**src/rtl/axis_1553_bc_sequencer_if.sv**
```systemverilog
// rtl/axis_1553_bc_sequencer_if.sv - 16-bit word stream with 8-bit sync-type sideband
interface axis_1553_bc_sequencer_if;
  logic [15:0] tdata;
  logic        tvalid;
  logic        tready;
  logic [7:0]  tuser;

  modport master (output tdata, output tvalid, output tuser, input tready);
  modport slave  (input tdata, input tvalid, input tuser, output tready);
endinterface

```
**src/rtl/axis_1553_bc_sequencer.sv**
```systemverilog
// rtl/axis_1553_bc_sequencer.sv - 1553 BC message sequencer; optional mode-code handling under BC_SEQ_MODE_CODE_EN
module axis_1553_bc_sequencer #(
  parameter int clock_speed    = 20000000,
  parameter int gap_us         = 4,
  parameter int timeout_cycles = 400
) (
  input  logic                            aclk,
  input  logic                            arstn,
  input  logic                            cmd_start,
  input  logic [4:0]                      cmd_rt_addr,
  input  logic                            cmd_tr,
  input  logic [4:0]                      cmd_subaddr,
  input  logic [4:0]                      cmd_word_count,
  output logic                            busy,
  output logic                            done,
  output logic                            err,
  axis_1553_bc_sequencer_if.slave         s_axis,
  axis_1553_bc_sequencer_if.master        m_axis,
  input  logic                            en_diff
);

  localparam int GAP_CYCLES = clock_speed / 1000000 * gap_us;
  localparam int GAP_W      = (GAP_CYCLES > 1) ? $clog2(GAP_CYCLES + 1) : 1;
  localparam int TO_W       = (timeout_cycles > 1) ? $clog2(timeout_cycles + 1) : 1;

  localparam logic [7:0] SYNC_CMD  = 8'h80;
  localparam logic [7:0] SYNC_DATA = 8'h40;

  typedef enum logic [2:0] {
    S_IDLE,
    S_CMD,
    S_DATA,
    S_WAIT_TX,
    S_GAP
  } state_t;

  state_t            state;
  logic              m_tvalid;
  logic [15:0]       m_tdata;
  logic [7:0]        m_tuser;
  logic [5:0]        remaining;
  logic [TO_W-1:0]   und_cnt;
  logic [GAP_W-1:0]  gap_cnt;
  logic              tx_seen;
  logic              mode_cmd;
  logic [5:0]        start_words;
  logic              s_ready;
  logic              s_hs;
  logic              m_hs;

`ifdef BC_SEQ_MODE_CODE_EN
  assign mode_cmd = (cmd_subaddr == 5'd0) || (cmd_subaddr == 5'd31);
`else
  assign mode_cmd = 1'b0;
`endif

  // Number of BC-to-RT data words implied by the incoming descriptor
  always_comb begin
    start_words = 6'd0;
    if (mode_cmd) begin
      start_words = (!cmd_tr && cmd_word_count[4]) ? 6'd1 : 6'd0;
    end else if (!cmd_tr) begin
      start_words = (cmd_word_count == 5'd0) ? 6'd32 : {1'b0, cmd_word_count};
    end
  end

  // Upstream may only advance while words are owed and the output slot frees up this cycle
  assign s_ready = (state == S_DATA) && (remaining != 6'd0) && (!m_tvalid || m_axis.tready);
  assign s_hs    = s_axis.tvalid && s_ready;
  assign m_hs    = m_tvalid && m_axis.tready;

  assign s_axis.tready = s_ready;
  assign m_axis.tvalid = m_tvalid;
  assign m_axis.tdata  = m_tdata;
  assign m_axis.tuser  = m_tuser;

  // Message sequencing: command word, data words, wait for the encoder, then the gap
  always_ff @(posedge aclk or negedge arstn) begin
    if (!arstn) begin
      state     <= S_IDLE;
      busy      <= 1'b0;
      done      <= 1'b0;
      err       <= 1'b0;
      m_tvalid  <= 1'b0;
      m_tdata   <= 16'd0;
      m_tuser   <= 8'd0;
      remaining <= 6'd0;
      und_cnt   <= '0;
      gap_cnt   <= '0;
      tx_seen   <= 1'b0;
    end else begin
      done <= 1'b0;
      err  <= 1'b0;
      if (busy && en_diff) begin
        tx_seen <= 1'b1;
      end
      case (state)
        S_IDLE: begin
          // done high means the previous message closed this cycle; start waits one more cycle
          if (cmd_start && !done) begin
            busy      <= 1'b1;
            m_tvalid  <= 1'b1;
            m_tdata   <= {cmd_rt_addr, cmd_tr, cmd_subaddr, cmd_word_count};
            m_tuser   <= SYNC_CMD;
            remaining <= start_words;
            und_cnt   <= '0;
            state     <= S_CMD;
          end
        end
        S_CMD: begin
          if (m_axis.tready) begin
            m_tvalid <= 1'b0;
            state    <= (remaining != 6'd0) ? S_DATA : S_WAIT_TX;
          end
        end
        S_DATA: begin
          if (s_hs) begin
            m_tvalid  <= 1'b1;
            m_tdata   <= s_axis.tdata;
            m_tuser   <= SYNC_DATA;
            remaining <= remaining - 6'd1;
            und_cnt   <= '0;
          end else if (m_hs) begin
            m_tvalid <= 1'b0;
            if (remaining == 6'd0) begin
              state <= S_WAIT_TX;
            end
          end else if ((remaining != 6'd0) && !s_axis.tvalid && !m_tvalid) begin
            // Encoder is starved; give up once the source has been silent too long
            if (und_cnt == TO_W'(timeout_cycles - 1)) begin
              err       <= 1'b1;
              remaining <= 6'd0;
              und_cnt   <= '0;
              state     <= S_WAIT_TX;
            end else begin
              und_cnt <= und_cnt + TO_W'(1);
            end
          end
        end
        S_WAIT_TX: begin
          if (!m_tvalid && tx_seen && !en_diff) begin
            gap_cnt <= '0;
            state   <= S_GAP;
          end
        end
        S_GAP: begin
          if (gap_cnt == GAP_W'(GAP_CYCLES - 1)) begin
            done    <= 1'b1;
            busy    <= 1'b0;
            tx_seen <= 1'b0;
            state   <= S_IDLE;
          end else begin
            gap_cnt <= gap_cnt + GAP_W'(1);
          end
        end
        default: state <= S_IDLE;
      endcase
    end
  end

endmodule

```
**src/flat_wrapper.sv**
```systemverilog
// flat-port wrapper written by rule: the top's interface ports become plain ports
module axis_1553_bc_sequencer_flat 
#(
  parameter int clock_speed    = 20000000,
  parameter int gap_us         = 4,
  parameter int timeout_cycles = 400
)
  (aclk, arstn, cmd_start, cmd_rt_addr, cmd_tr, cmd_subaddr, cmd_word_count, busy, done, err, en_diff, s_axis_tdata, s_axis_tvalid, s_axis_tuser, s_axis_tready, m_axis_tdata, m_axis_tvalid, m_axis_tuser, m_axis_tready);
  axis_1553_bc_sequencer_if s_axis_i ();
  axis_1553_bc_sequencer_if m_axis_i ();
  input  logic aclk;
  input  logic arstn;
  input  logic cmd_start;
  input  logic [4:0] cmd_rt_addr;
  input  logic cmd_tr;
  input  logic [4:0] cmd_subaddr;
  input  logic [4:0] cmd_word_count;
  output logic busy;
  output logic done;
  output logic err;
  input  logic en_diff;
  input wire logic [$bits(s_axis_i.tdata)-1:0] s_axis_tdata;
  input wire logic [$bits(s_axis_i.tvalid)-1:0] s_axis_tvalid;
  input wire logic [$bits(s_axis_i.tuser)-1:0] s_axis_tuser;
  output wire logic [$bits(s_axis_i.tready)-1:0] s_axis_tready;
  output wire logic [$bits(m_axis_i.tdata)-1:0] m_axis_tdata;
  output wire logic [$bits(m_axis_i.tvalid)-1:0] m_axis_tvalid;
  output wire logic [$bits(m_axis_i.tuser)-1:0] m_axis_tuser;
  input wire logic [$bits(m_axis_i.tready)-1:0] m_axis_tready;
  assign s_axis_i.tdata = s_axis_tdata;
  assign s_axis_i.tvalid = s_axis_tvalid;
  assign s_axis_i.tuser = s_axis_tuser;
  assign s_axis_tready = s_axis_i.tready;
  assign m_axis_tdata = m_axis_i.tdata;
  assign m_axis_tvalid = m_axis_i.tvalid;
  assign m_axis_tuser = m_axis_i.tuser;
  assign m_axis_i.tready = m_axis_tready;
  axis_1553_bc_sequencer #(.clock_speed(clock_speed), .gap_us(gap_us), .timeout_cycles(timeout_cycles)) u_core (.aclk(aclk), .arstn(arstn), .cmd_start(cmd_start), .cmd_rt_addr(cmd_rt_addr), .cmd_tr(cmd_tr), .cmd_subaddr(cmd_subaddr), .cmd_word_count(cmd_word_count), .busy(busy), .done(done), .err(err), .s_axis(s_axis_i), .m_axis(m_axis_i), .en_diff(en_diff));
endmodule
```
**config.mk**
```make
export PLATFORM = ihp-sg13g2
export DESIGN_NAME = axis_1553_bc_sequencer_flat
export DESIGN_NICKNAME = d
export VERILOG_FILES = /design/src/rtl/axis_1553_bc_sequencer_if.sv /design/src/rtl/axis_1553_bc_sequencer.sv /design/src/flat_wrapper.sv
export SDC_FILE = /design/constraint.sdc
export NUM_CORES = 1
export LEC_CHECK = 0
export BUFFER_PORTS_ARGS = -buffer_cell sg13g2_buf_2
export CAP_MARGIN = 10
export CORE_AREA = 20 20 138 94
export DETAILED_ROUTE_END_ITERATION = 7
export DIE_AREA = 0 0 158 114
export HOLD_SLACK_MARGIN = 0.12
export PLACE_DENSITY = 0.85
export SLEW_MARGIN = 10
export SYNTH_ARGS = -nofsm -noshare
export SYNTH_HDL_FRONTEND = slang
export SYNTH_SLANG_ARGS = --single-unit
```
**constraint.sdc**
```tcl
create_clock -name aclk -period 2.12 [get_ports aclk]
set_input_delay 0 -clock aclk [delete_from_list [all_inputs] [get_ports aclk]]
set_output_delay 0 -clock aclk [all_outputs]
set_load 0.01 [all_outputs]
```
==> impl_summary.log, run 1 <==
INFO  metric run_status = finished clean
INFO  metric routed_via_count = 2591
INFO  metric floorplan.die_area = ~0.018 mm²
INFO  metric sequentialPowerShare = 0.540
INFO  metric numCtsBuffers = 9
INFO  metric nWellTaps = 0
INFO  metric syn_area_per_cell = 16.1 µm²
INFO  metric ys_ff_latch = 48
INFO  metric clock_tree.root_cell = sg13g2_buf_4
INFO  metric port_buffers = 60
INFO  metric synthesis.yosys.warnings = 1
INFO  metric detail_route.iter0.violations = 212
INFO  metric grt_max_degree = 9
INFO  metric floorplan.die.width = 158 µm
INFO  metric post_cts_resized = 0
INFO  metric clock_power_share = 0.108
INFO  metric multi_input_comb_area = just under 0.002 mm²
INFO  metric cts_tree = done
INFO  metric required = around 2200 ps
INFO  metric ios = 75
INFO  metric syn_to_final_growth = 29.8%
INFO  metric vias_in_the_first_global_route = roughly 2600
INFO  metric dp_hpwl = 7360 µm
INFO  metric critPathArrivalTime = between 2000 and 2500 ps
INFO  metric timing.final.setup_violations = 0
INFO  metric drive_gt1_frac = 0.182
INFO  metric rows = 18
INFO  metric maxSlewViolCount = 0
INFO  metric wl_per_cell = 27.4 µm
INFO  metric max-vdd-ir-drop = 10.4 mV
INFO  metric worst_setup_hold_path_clk_slew = 50 ps
INFO  metric most_common_library_cell_in_the_layout_ignoring_fill_and_taps = sg13g2_buf_2
INFO  metric max-slew-margin-rel = 0.832
INFO  metric power.leakage = between 150 and 200 nW
INFO  metric yosys.area.top_type_share = 0.509
INFO  metric critPathKind = reg2reg
INFO  metric grt_antenna_before_repair = 0
INFO  metric worst_r2r_startpoint = u_core.remaining[1]$_DFFE_PN0P_
INFO  metric htreeDepth = 3
INFO  metric power_frac_comb = 0.352
INFO  metric total_number_of_clock_tree_sinks = 48
INFO  metric sum_of_negative_setup_slack = 0 ps
INFO  metric core_area = 0.00800 mm²
INFO  metric critPathLaunch = u_core.remaining[1]$_DFFE_PN0P_
INFO  metric grt_pass1_wl = 17000 µm
INFO  metric end_kind = flip-flop
INFO  metric ant_nets = 0
INFO  metric register_area = 0.00235 mm²
INFO  metric synth_largest_area_cell = sg13g2_dfrbpq_1
INFO  metric clk-insertion-delay-late = 230 ps
INFO  metric cp-start-kind = flip-flop
INFO  metric hold_class = in2reg
INFO  metric layout.nets = 460
INFO  metric finalCriticalPeriod = 2040 ps
INFO  metric effective_utilization_at_floorplan = 0.577
INFO  metric clockBufferDepth = 2
INFO  metric routed_wire_length = 11300 µm
INFO  metric switching_share = 0.296
INFO  metric globalRouteTotalUtil = 0.0849
INFO  metric crit_path_max_fanout = 7
INFO  metric via_per_inst = 6.29
INFO  metric drc_errors = 0
INFO  metric metal3_wirelength = 4520 µm
INFO  metric achievable-frequency = 489 MHz
INFO  metric synthesis.area = 0.00462 mm²
INFO  metric postSynthCellCount = roughly 290
INFO  metric final_min_period_over_clock_period = 0.964
INFO  metric detail_route.first_pass.iterations = 5
INFO  metric rsz0062_at_grt = no
INFO  metric antenna_cells = 0
INFO  metric maxCapViolations = 0
INFO  metric total_switching_power = 0.960 mW
INFO  metric n_fill_cell = ~330
INFO  metric timing.final.hold_violations = 0
INFO  metric synth_cell_types = 32
INFO  metric route.metal4.wl = roughly 750 µm
INFO  metric dieHeight = ~110 µm
INFO  metric gp_congestion = 0.577
INFO  metric grt-ovfl-total = 0
INFO  metric synth.area.top_cells = sg13g2_dfrbpq_1 51%, sg13g2_nand2_1 7.4%, sg13g2_o21ai_1 5.5%, sg13g2_a22oi_1 4.2%, sg13g2_nor2_1 3.1%
INFO  metric power_report.internal_total = 2.28 mW
INFO  metric final.setup_skew = 9.57 ps
INFO  metric pwr_density_cell = around 540 mW/mm²
INFO  metric hold_ws = ~150 ps
INFO  metric mostFrequentLayoutCells = 61 x sg13g2_buf_2, 48 x sg13g2_dfrbpq_1, 47 x sg13g2_nand2_1, 43 x sg13g2_dlygate4sd3_1, 28 x sg13g2_o21ai_1
INFO  metric drv_fanout = 0
INFO  metric worst_min_path_start = cmd_word_count[4]
INFO  metric routedLengthmetal2 = 5990 µm
INFO  metric reg2reg_setup_slack = 80 ps
INFO  metric seq_area_frac_synth = 0.509
INFO  metric timing_worst_slew_pin_value = around 420 ps
-- cell families after synthesis --
kind of cell | after synthesis | share of synthesized area
AOI/OAI and AO/OA | 65 | 0.139
xor gates and xnor gates | 8 | 0.0252
and+or+nand+nor | 136 | 0.261
DFF | 48 | 0.509
buffers and inverters | 28 | 0.0605
other | 1 | 0.00157
muxes | 1 | 0.00393
-- cell type report --
class	count	share of cell area
sequential	48	0.392
multi-input combinational	210	0.330
timing repair buffer	127	0.237
clock buffer	9	0.0218
inverter	12	0.0109
tie	6	0.00727
-- layer usage --
metal / share of wire / GRT usage
Metal5: 0.0020 / 0.000201
Metal4: 0.066 / 0.00209
Metal3: 0.40 / 0.125
Metal2: 0.53 / 0.226
-- critical path, stage by stage, from the launching register on --
cell and delay [ps]:
sg13g2_dfrbpq_1 220, sg13g2_nor4_2 310, sg13g2_a221oi_1 300, sg13g2_or3_1 230
sg13g2_o21ai_1 50, sg13g2_buf_2 140, sg13g2_buf_1 140, sg13g2_a221oi_1 60
sg13g2_dlygate4sd3_1 410, sg13g2_a21oi_1 60
-- state kept, by name, indices dropped and copies added, names as in the netlist --
| signal | cells |
|---|---|
| u_core.busy | 1 |
| u_core.done | 1 |
| u_core.err | 1 |
| u_core.gap_cnt | 7 |
| u_core.m_axis.tdata | 16 |
| u_core.m_axis.tuser | 2 |
| u_core.m_axis.tvalid | 1 |
| u_core.remaining | 6 |
| u_core.state | 3 |
| u_core.tx_seen | 1 |
| u_core.und_cnt | 9 |
-- path summary, 6_finish.rpt --
path | to | cells past startpoint
max | u_core.remaining[0]$_DFFE_PN0P_ | 9
min | u_core.remaining[4]$_DFFE_PN0P_ | 4
max reg2reg | u_core.remaining[0]$_DFFE_PN0P_ | 9
min reg2reg | u_core.m_axis.tdata[12]$_DFFE_PN0P_ | 2
max in group asynchronous | u_core.m_axis.tdata[11]$_DFFE_PN0P_ | 4
min in group asynchronous | u_core.m_axis.tdata[5]$_DFFE_PN0P_ | 2
-- power groups by stage --
stage | registers (mW) | clock network, mW | logic, mW
4_1_cts | 1.75 | 0.354 | 1.07
6_report | 1.75 | 0.351 | 1.14
3_3_place_gp | 1.75 | 0 | 0.900
2_1_floorplan | 1.77 | 0 | 0.644
5_1_grt | 1.77 | 0.387 | 1.25
3_5_place_dp | 1.76 | 0 | 0.934
-- cells in the mapped netlist --
| master | number |
|---|---|
| sg13g2_nand2_1 | 47 |
| sg13g2_xor2_1 | 6 |
| sg13g2_nand4_1 | 4 |
| sg13g2_and4_1 | 4 |
| sg13g2_inv_1 | 12 |
| sg13g2_buf_1 | 9 |
| sg13g2_tielo | 1 |
| sg13g2_a22oi_1 | 18 |
| sg13g2_mux2_1 | 1 |
| sg13g2_nor2_1 | 20 |
| sg13g2_nor3_1 | 7 |
| sg13g2_buf_16 | 1 |
| sg13g2_a221oi_1 | 2 |
| sg13g2_xnor2_1 | 2 |
| sg13g2_nor2b_1 | 6 |
| sg13g2_nor4_2 | 2 |
| sg13g2_a21o_1 | 2 |
| sg13g2_nand3b_1 | 4 |
| sg13g2_and3_1 | 2 |
| sg13g2_buf_8 | 3 |
| sg13g2_nor4_1 | 2 |
| sg13g2_or3_1 | 2 |
| sg13g2_and2_1 | 9 |
| sg13g2_dfrbpq_1 | 48 |
| sg13g2_a21oi_1 | 15 |
| sg13g2_buf_4 | 1 |
| sg13g2_nand3_1 | 13 |
| sg13g2_nand2b_1 | 10 |
| sg13g2_or2_1 | 1 |
| sg13g2_nor2_2 | 3 |
| sg13g2_buf_2 | 2 |
| sg13g2_o21ai_1 | 28 |
-- per-stage QoR --
stage          std cells  power (mW)  worst slack [ps]   util  area, µm²
6_report             412        3.24              76.0  0.749       5990
3_5_place_dp         354        2.69               522  0.639       5110
3_3_place_gp         354        2.65               566  0.639       5110
4_1_cts              406        3.17              79.2  0.743       5950
2_1_floorplan        292        2.41               855      -       4650
5_1_grt              412        3.40              4.00  0.749       5990
-- what timing repair did --
| action | in CTS | in global routing |
|---|---|---|
| hold buffers | 43 | 0 |
| endpoints found under the hold margin | 26 | 0 |
| setup buffers | 0 | 6 |
| setup endpoints to repair | 0 | 1 |
Note: power is estimated with default switching activity, not from simulation.
==> inputs of run 2 (changes only) <==
--- a/config.mk
+++ b/config.mk
@@ -5,6 +5,7 @@
 export SDC_FILE = /design/constraint.sdc
 export NUM_CORES = 1
 export LEC_CHECK = 0
+export ABC_AREA = 1
 export BUFFER_PORTS_ARGS = -buffer_cell sg13g2_buf_2
 export CAP_MARGIN = 10
 export CORE_AREA = 20 20 138 94
==> run 2 against run 1 <==
Against the previous run: register-to-register slack better by 110 ps; final cell count increased by 6.1%; cell area rose by 0.48%; power shrank 50%; combinational power decreased by 93%; hold slack improved by 5.2 ps.
==> impl_summary.log, run 2 <==
INFO  metric nWellTaps = 0 (unchanged)
INFO  metric clock_tree.root_cell = sg13g2_buf_4
INFO  metric core_area = 0.00800 mm² (unchanged)
INFO  metric sum_of_negative_setup_slack = 0 ps (unchanged)
INFO  metric drv_fanout = 0 (unchanged)
INFO  metric synth.area.top_cells = sg13g2_dfrbpq_1 51%, sg13g2_nand2_1 13%, sg13g2_nand3_1 7.7%, sg13g2_o21ai_1 3.9%, sg13g2_nor2_1 3.2%
INFO  metric hold_ws = 160 ps (+5.19 ps)
INFO  metric worst_setup_hold_path_clk_slew = 50 ps (about the same)
INFO  metric finalCriticalPeriod = 1940 ps (-106 ps)
INFO  metric final-instance-count-excl-fill = 437 (+6.1%)
INFO  metric ant_nets = 0 (unchanged)
INFO  metric worst_hold_path.num_cells = 6 (+2)
INFO  metric effective_utilization_at_floorplan = 0.575 (-0.00181)
INFO  metric seq_area_frac_synth = 0.511 (+0.00156)
INFO  metric cts_tree = done
INFO  metric max-vdd-ir-drop = 7.35 mV (-29%)
INFO  metric wl_per_cell = 25.3 µm (-7.6%)
INFO  metric worstPathCellList = nor2_2 > nand2_2 > inv_2 > nand4_1 > nand2_1 > nand2_2 > buf_1 > nand2_1 > nand3_1 > dlygate4sd3_1
INFO  metric route.metal4.wl = 921 µm (+24%)
INFO  metric cp-start-kind = flip-flop
INFO  metric most_common_library_cell_in_the_layout_ignoring_fill_and_taps = sg13g2_nand2_1
INFO  metric reg2reg_setup_slack = 180 ps (+110 ps)
INFO  metric max-slew-margin-rel = 0.877 (+0.0453)
INFO  metric maxSlewViolCount = 0 (unchanged)
INFO  metric critical_path_depth = 10 (+1)
INFO  metric synth_largest_area_cell = sg13g2_dfrbpq_1
INFO  metric ios = 75 (unchanged)
INFO  metric synthesis.yosys.warnings = 1 (unchanged)
INFO  metric total_power = 1.63 mW (-50%)
INFO  metric fin_util = 0.753 (+0.00363)
INFO  metric finalWorstSetupSlack = 182 ps (+106 ps)
INFO  metric synthesis.area = 0.00460 mm² (-0.31%)
INFO  metric clk-insertion-delay-late = 230 ps (about the same)
INFO  metric rows = 18 (unchanged)
INFO  metric numCtsBuffers = 9 (unchanged)
INFO  metric final_min_period_over_clock_period = 0.914 (-0.0498)
INFO  metric clock_power_share = 0.212 (+0.104)
INFO  metric ys_ff_latch = 48 (unchanged)
INFO  metric mostFrequentLayoutCells = 79 x sg13g2_nand2_1, 61 x sg13g2_buf_2, 48 x sg13g2_dfrbpq_1, 42 x sg13g2_dlygate4sd3_1, 39 x sg13g2_nand3_1
INFO  metric syn_to_final_growth = 30.8%
INFO  metric grt_pass1_wl = 16800 µm (-1.4%)
INFO  metric clockBufferDepth = 2 (unchanged)
INFO  metric total_switching_power = 0.225 mW (-77%)
INFO  metric rsz0062_at_grt = no
INFO  metric dp_worst_setup_slack = 340 ps (-182 ps)
INFO  metric globalRouteTotalUtil = 0.0842 (-0.000679)
INFO  metric detail_route.iter0.violations = 207 (-2.4%)
INFO  metric place_area = 0.00518 mm² (+1.3%)
INFO  metric critPathArrivalTime = 2050 ps (-100 ps)
INFO  metric cp.buffers_inverters = 3 (unchanged)
INFO  metric crit_path_max_fanout = 8 (+1)
INFO  metric required = 2230 ps (about the same)
INFO  metric dieHeight = 114 µm (unchanged)
INFO  metric drive_gt1_frac = 0.178 (-0.00355)
INFO  metric vias_in_the_first_global_route = 2511 (-3.5%)
INFO  metric timing.hold.worst_endpoint = u_core.m_axis.tvalid$_DFFE_PN0P_
INFO  metric total_number_of_clock_tree_sinks = 48 (unchanged)
INFO  metric yosys.area.top_type_share = 0.511 (+0.00156)
INFO  metric drc_errors = 0 (unchanged)
INFO  metric antenna_cells = 0 (unchanged)
INFO  metric largest_register_ff_count = 16 (unchanged)
INFO  metric n_fill_cell = 322 (-2.1%)
INFO  metric final_cell_area = 0.00602 mm² (+0.48%)
INFO  metric dominantRegCellSynth = sg13g2_dfrbpq_1
INFO  metric routed_via_count = 2614 (+0.89%)
INFO  metric postSynthCellCount = 313 (+9.1%)
INFO  metric pwr_density_cell = 271 mW/mm² (-50%)
INFO  metric floorplan.die_area = 0.0180 mm² (unchanged)
INFO  metric gp_congestion = 0.479 (-17%)
INFO  metric syn_area_per_cell = 14.7 µm² (-8.6%)
INFO  metric timing_worst_slew_pin_value = 308 ps (-114 ps)
INFO  metric post_synth_most_frequent_cells = 80 x sg13g2_nand2_1, 48 x sg13g2_dfrbpq_1, 39 x sg13g2_nand3_1, 25 x sg13g2_inv_1
INFO  metric rr_endpoint = u_core.m_axis.tdata[2]$_DFFE_PN0P_
INFO  metric grt_max_degree = 9 (unchanged)
INFO  metric power_report.internal_total = 1.41 mW (-38%)
INFO  metric final.setup_skew = 8.78 ps (-0.797 ps)
INFO  metric worstRegToRegCells = 10 (+1)
INFO  metric timing.final.hold_violations = 0 (unchanged)
INFO  metric port_buffers = 60 (unchanged)
INFO  metric dp_hpwl = 7570 µm (+2.9%)
INFO  metric timing.final.setup_violations = 0 (unchanged)
INFO  metric grt_antenna_before_repair = 0 (unchanged)
INFO  metric run_status = finished clean
INFO  metric power.leakage = 171 nW (-1.9%)
INFO  metric grt-ovfl-total = 0 (unchanged)
INFO  metric routed_wire_length = 11100 µm (-2.0%)
INFO  metric achievable-frequency = 516 MHz (+5.4%)
INFO  metric worst_r2r_startpoint = u_core.state[0]$_DFFE_PN0P_
INFO  metric place_inst = 383 (+8.2%)
INFO  metric via_per_inst = 5.98 (-4.9%)
INFO  metric synth_cell_types = 26 (-19%)
INFO  metric sequentialPowerShare = 0.737 (+0.197)
INFO  metric end_kind = flip-flop
INFO  metric crit_slowest_cell = sg13g2_dlygate4sd3_1
INFO  metric critical-path-top-delay-family = simple AND/OR/NAND/NOR gates
INFO  metric floorplan.die.width = 158 µm (unchanged)
INFO  metric layout.nets = 485 (+5.4%)
INFO  metric switching_share = 0.138 (-0.158)
INFO  metric critPathKind = reg2reg
INFO  metric htreeDepth = 3 (unchanged)
INFO  metric maxCapViolations = 0 (unchanged)
INFO  metric detail_route.first_pass.iterations = 4 (-1)
INFO  metric worst_min_path_start = m_axis_tready
INFO  metric routedLengthmetal2 = 5830 µm (-2.6%)
INFO  metric metal3_wirelength = 4260 µm (-5.7%)
INFO  metric synthMostInstantiatedCell = sg13g2_nand2_1
INFO  metric power_frac_comb = 0.051 (-0.301)
INFO  metric hold_class = in2reg
INFO  metric critical_path.max_stage_delay = 420 ps (about the same)
run 2: cells by family after synthesis:
group                  count (synthesis)  synth area share
AO/OA/AOI/OAI                         38            0.0788
XOR/XNOR                              10            0.0315
buffers and inverters                 41            0.0639
flip-flops                            48             0.511
other                                  1           0.00158
AND/OR/NAND/NOR                      175             0.313
run 2: power groups by stage:
stage | logic (mW) | clock network [mW] | registers (mW)
5_1_grt | 0.0899 | 0.385 | 1.20
3_3_place_gp | 0.0497 | 0 | 1.22
4_1_cts | 0.0808 | 0.346 | 1.20
3_5_place_dp | 0.0509 | 0 | 1.22
2_1_floorplan | 0.0113 | 0 | 1.22
6_report | 0.0839 | 0.346 | 1.20
run 2: worst max-delay path by stage:
stage | start | to | slack [ps]
2_1_floorplan | u_core.state[0]$_DFFE_PN0P_ | u_core.m_axis.tuser[6]$_DFFE_PN0P_ | 910
3_3_place_gp | u_core.state[0]$_DFFE_PN0P_ | u_core.remaining[0]$_DFFE_PN0P_ | 430
3_5_place_dp | u_core.state[0]$_DFFE_PN0P_ | u_core.remaining[1]$_DFFE_PN0P_ | 340
4_1_cts | u_core.state[0]$_DFFE_PN0P_ | u_core.m_axis.tdata[5]$_DFFE_PN0P_ | 70
5_1_grt | u_core.state[0]$_DFFE_PN0P_ | u_core.m_axis.tdata[2]$_DFFE_PN0P_ | 20
6_report | u_core.state[0]$_DFFE_PN0P_ | u_core.m_axis.tdata[2]$_DFFE_PN0P_ | 180
run 2: worst register-to-register path: cells and delay by family (launching register included):
family        cells  stage delay (ps)
simple gates      7              890
buf+inv           3              710
flops             1              250
run 2: layout make-up:
| cell class | instances | area (µm²) | area share |
|---|---|---|---|
| Sequential cell | 48 | 2350 | 0.390 |
| Multi-Input combinational cell | 223 | 1950 | 0.324 |
| Timing Repair Buffer | 124 | 1390 | 0.231 |
| Inverter | 27 | 151 | 0.0250 |
| Clock buffer | 9 | 131 | 0.0217 |
| Tie cell | 6 | 43.5 | 0.00723 |
run 2: repair_timing:
action                     4_1_cts  5_1_grt
resized for setup                0        1
hold endpoints to repair        31        0
setup endpoints to repair        0        9
setup buffers                    0        3
hold buffers                    42        0
run 2: layer usage:
layer	share of wire	up-vias	track usage
Metal3	0.39	136	0.119
Metal2	0.53	1172	0.225
Metal1	-	1302	-
Metal5	0.0033	-	0
Metal4	0.083	4	0.00811
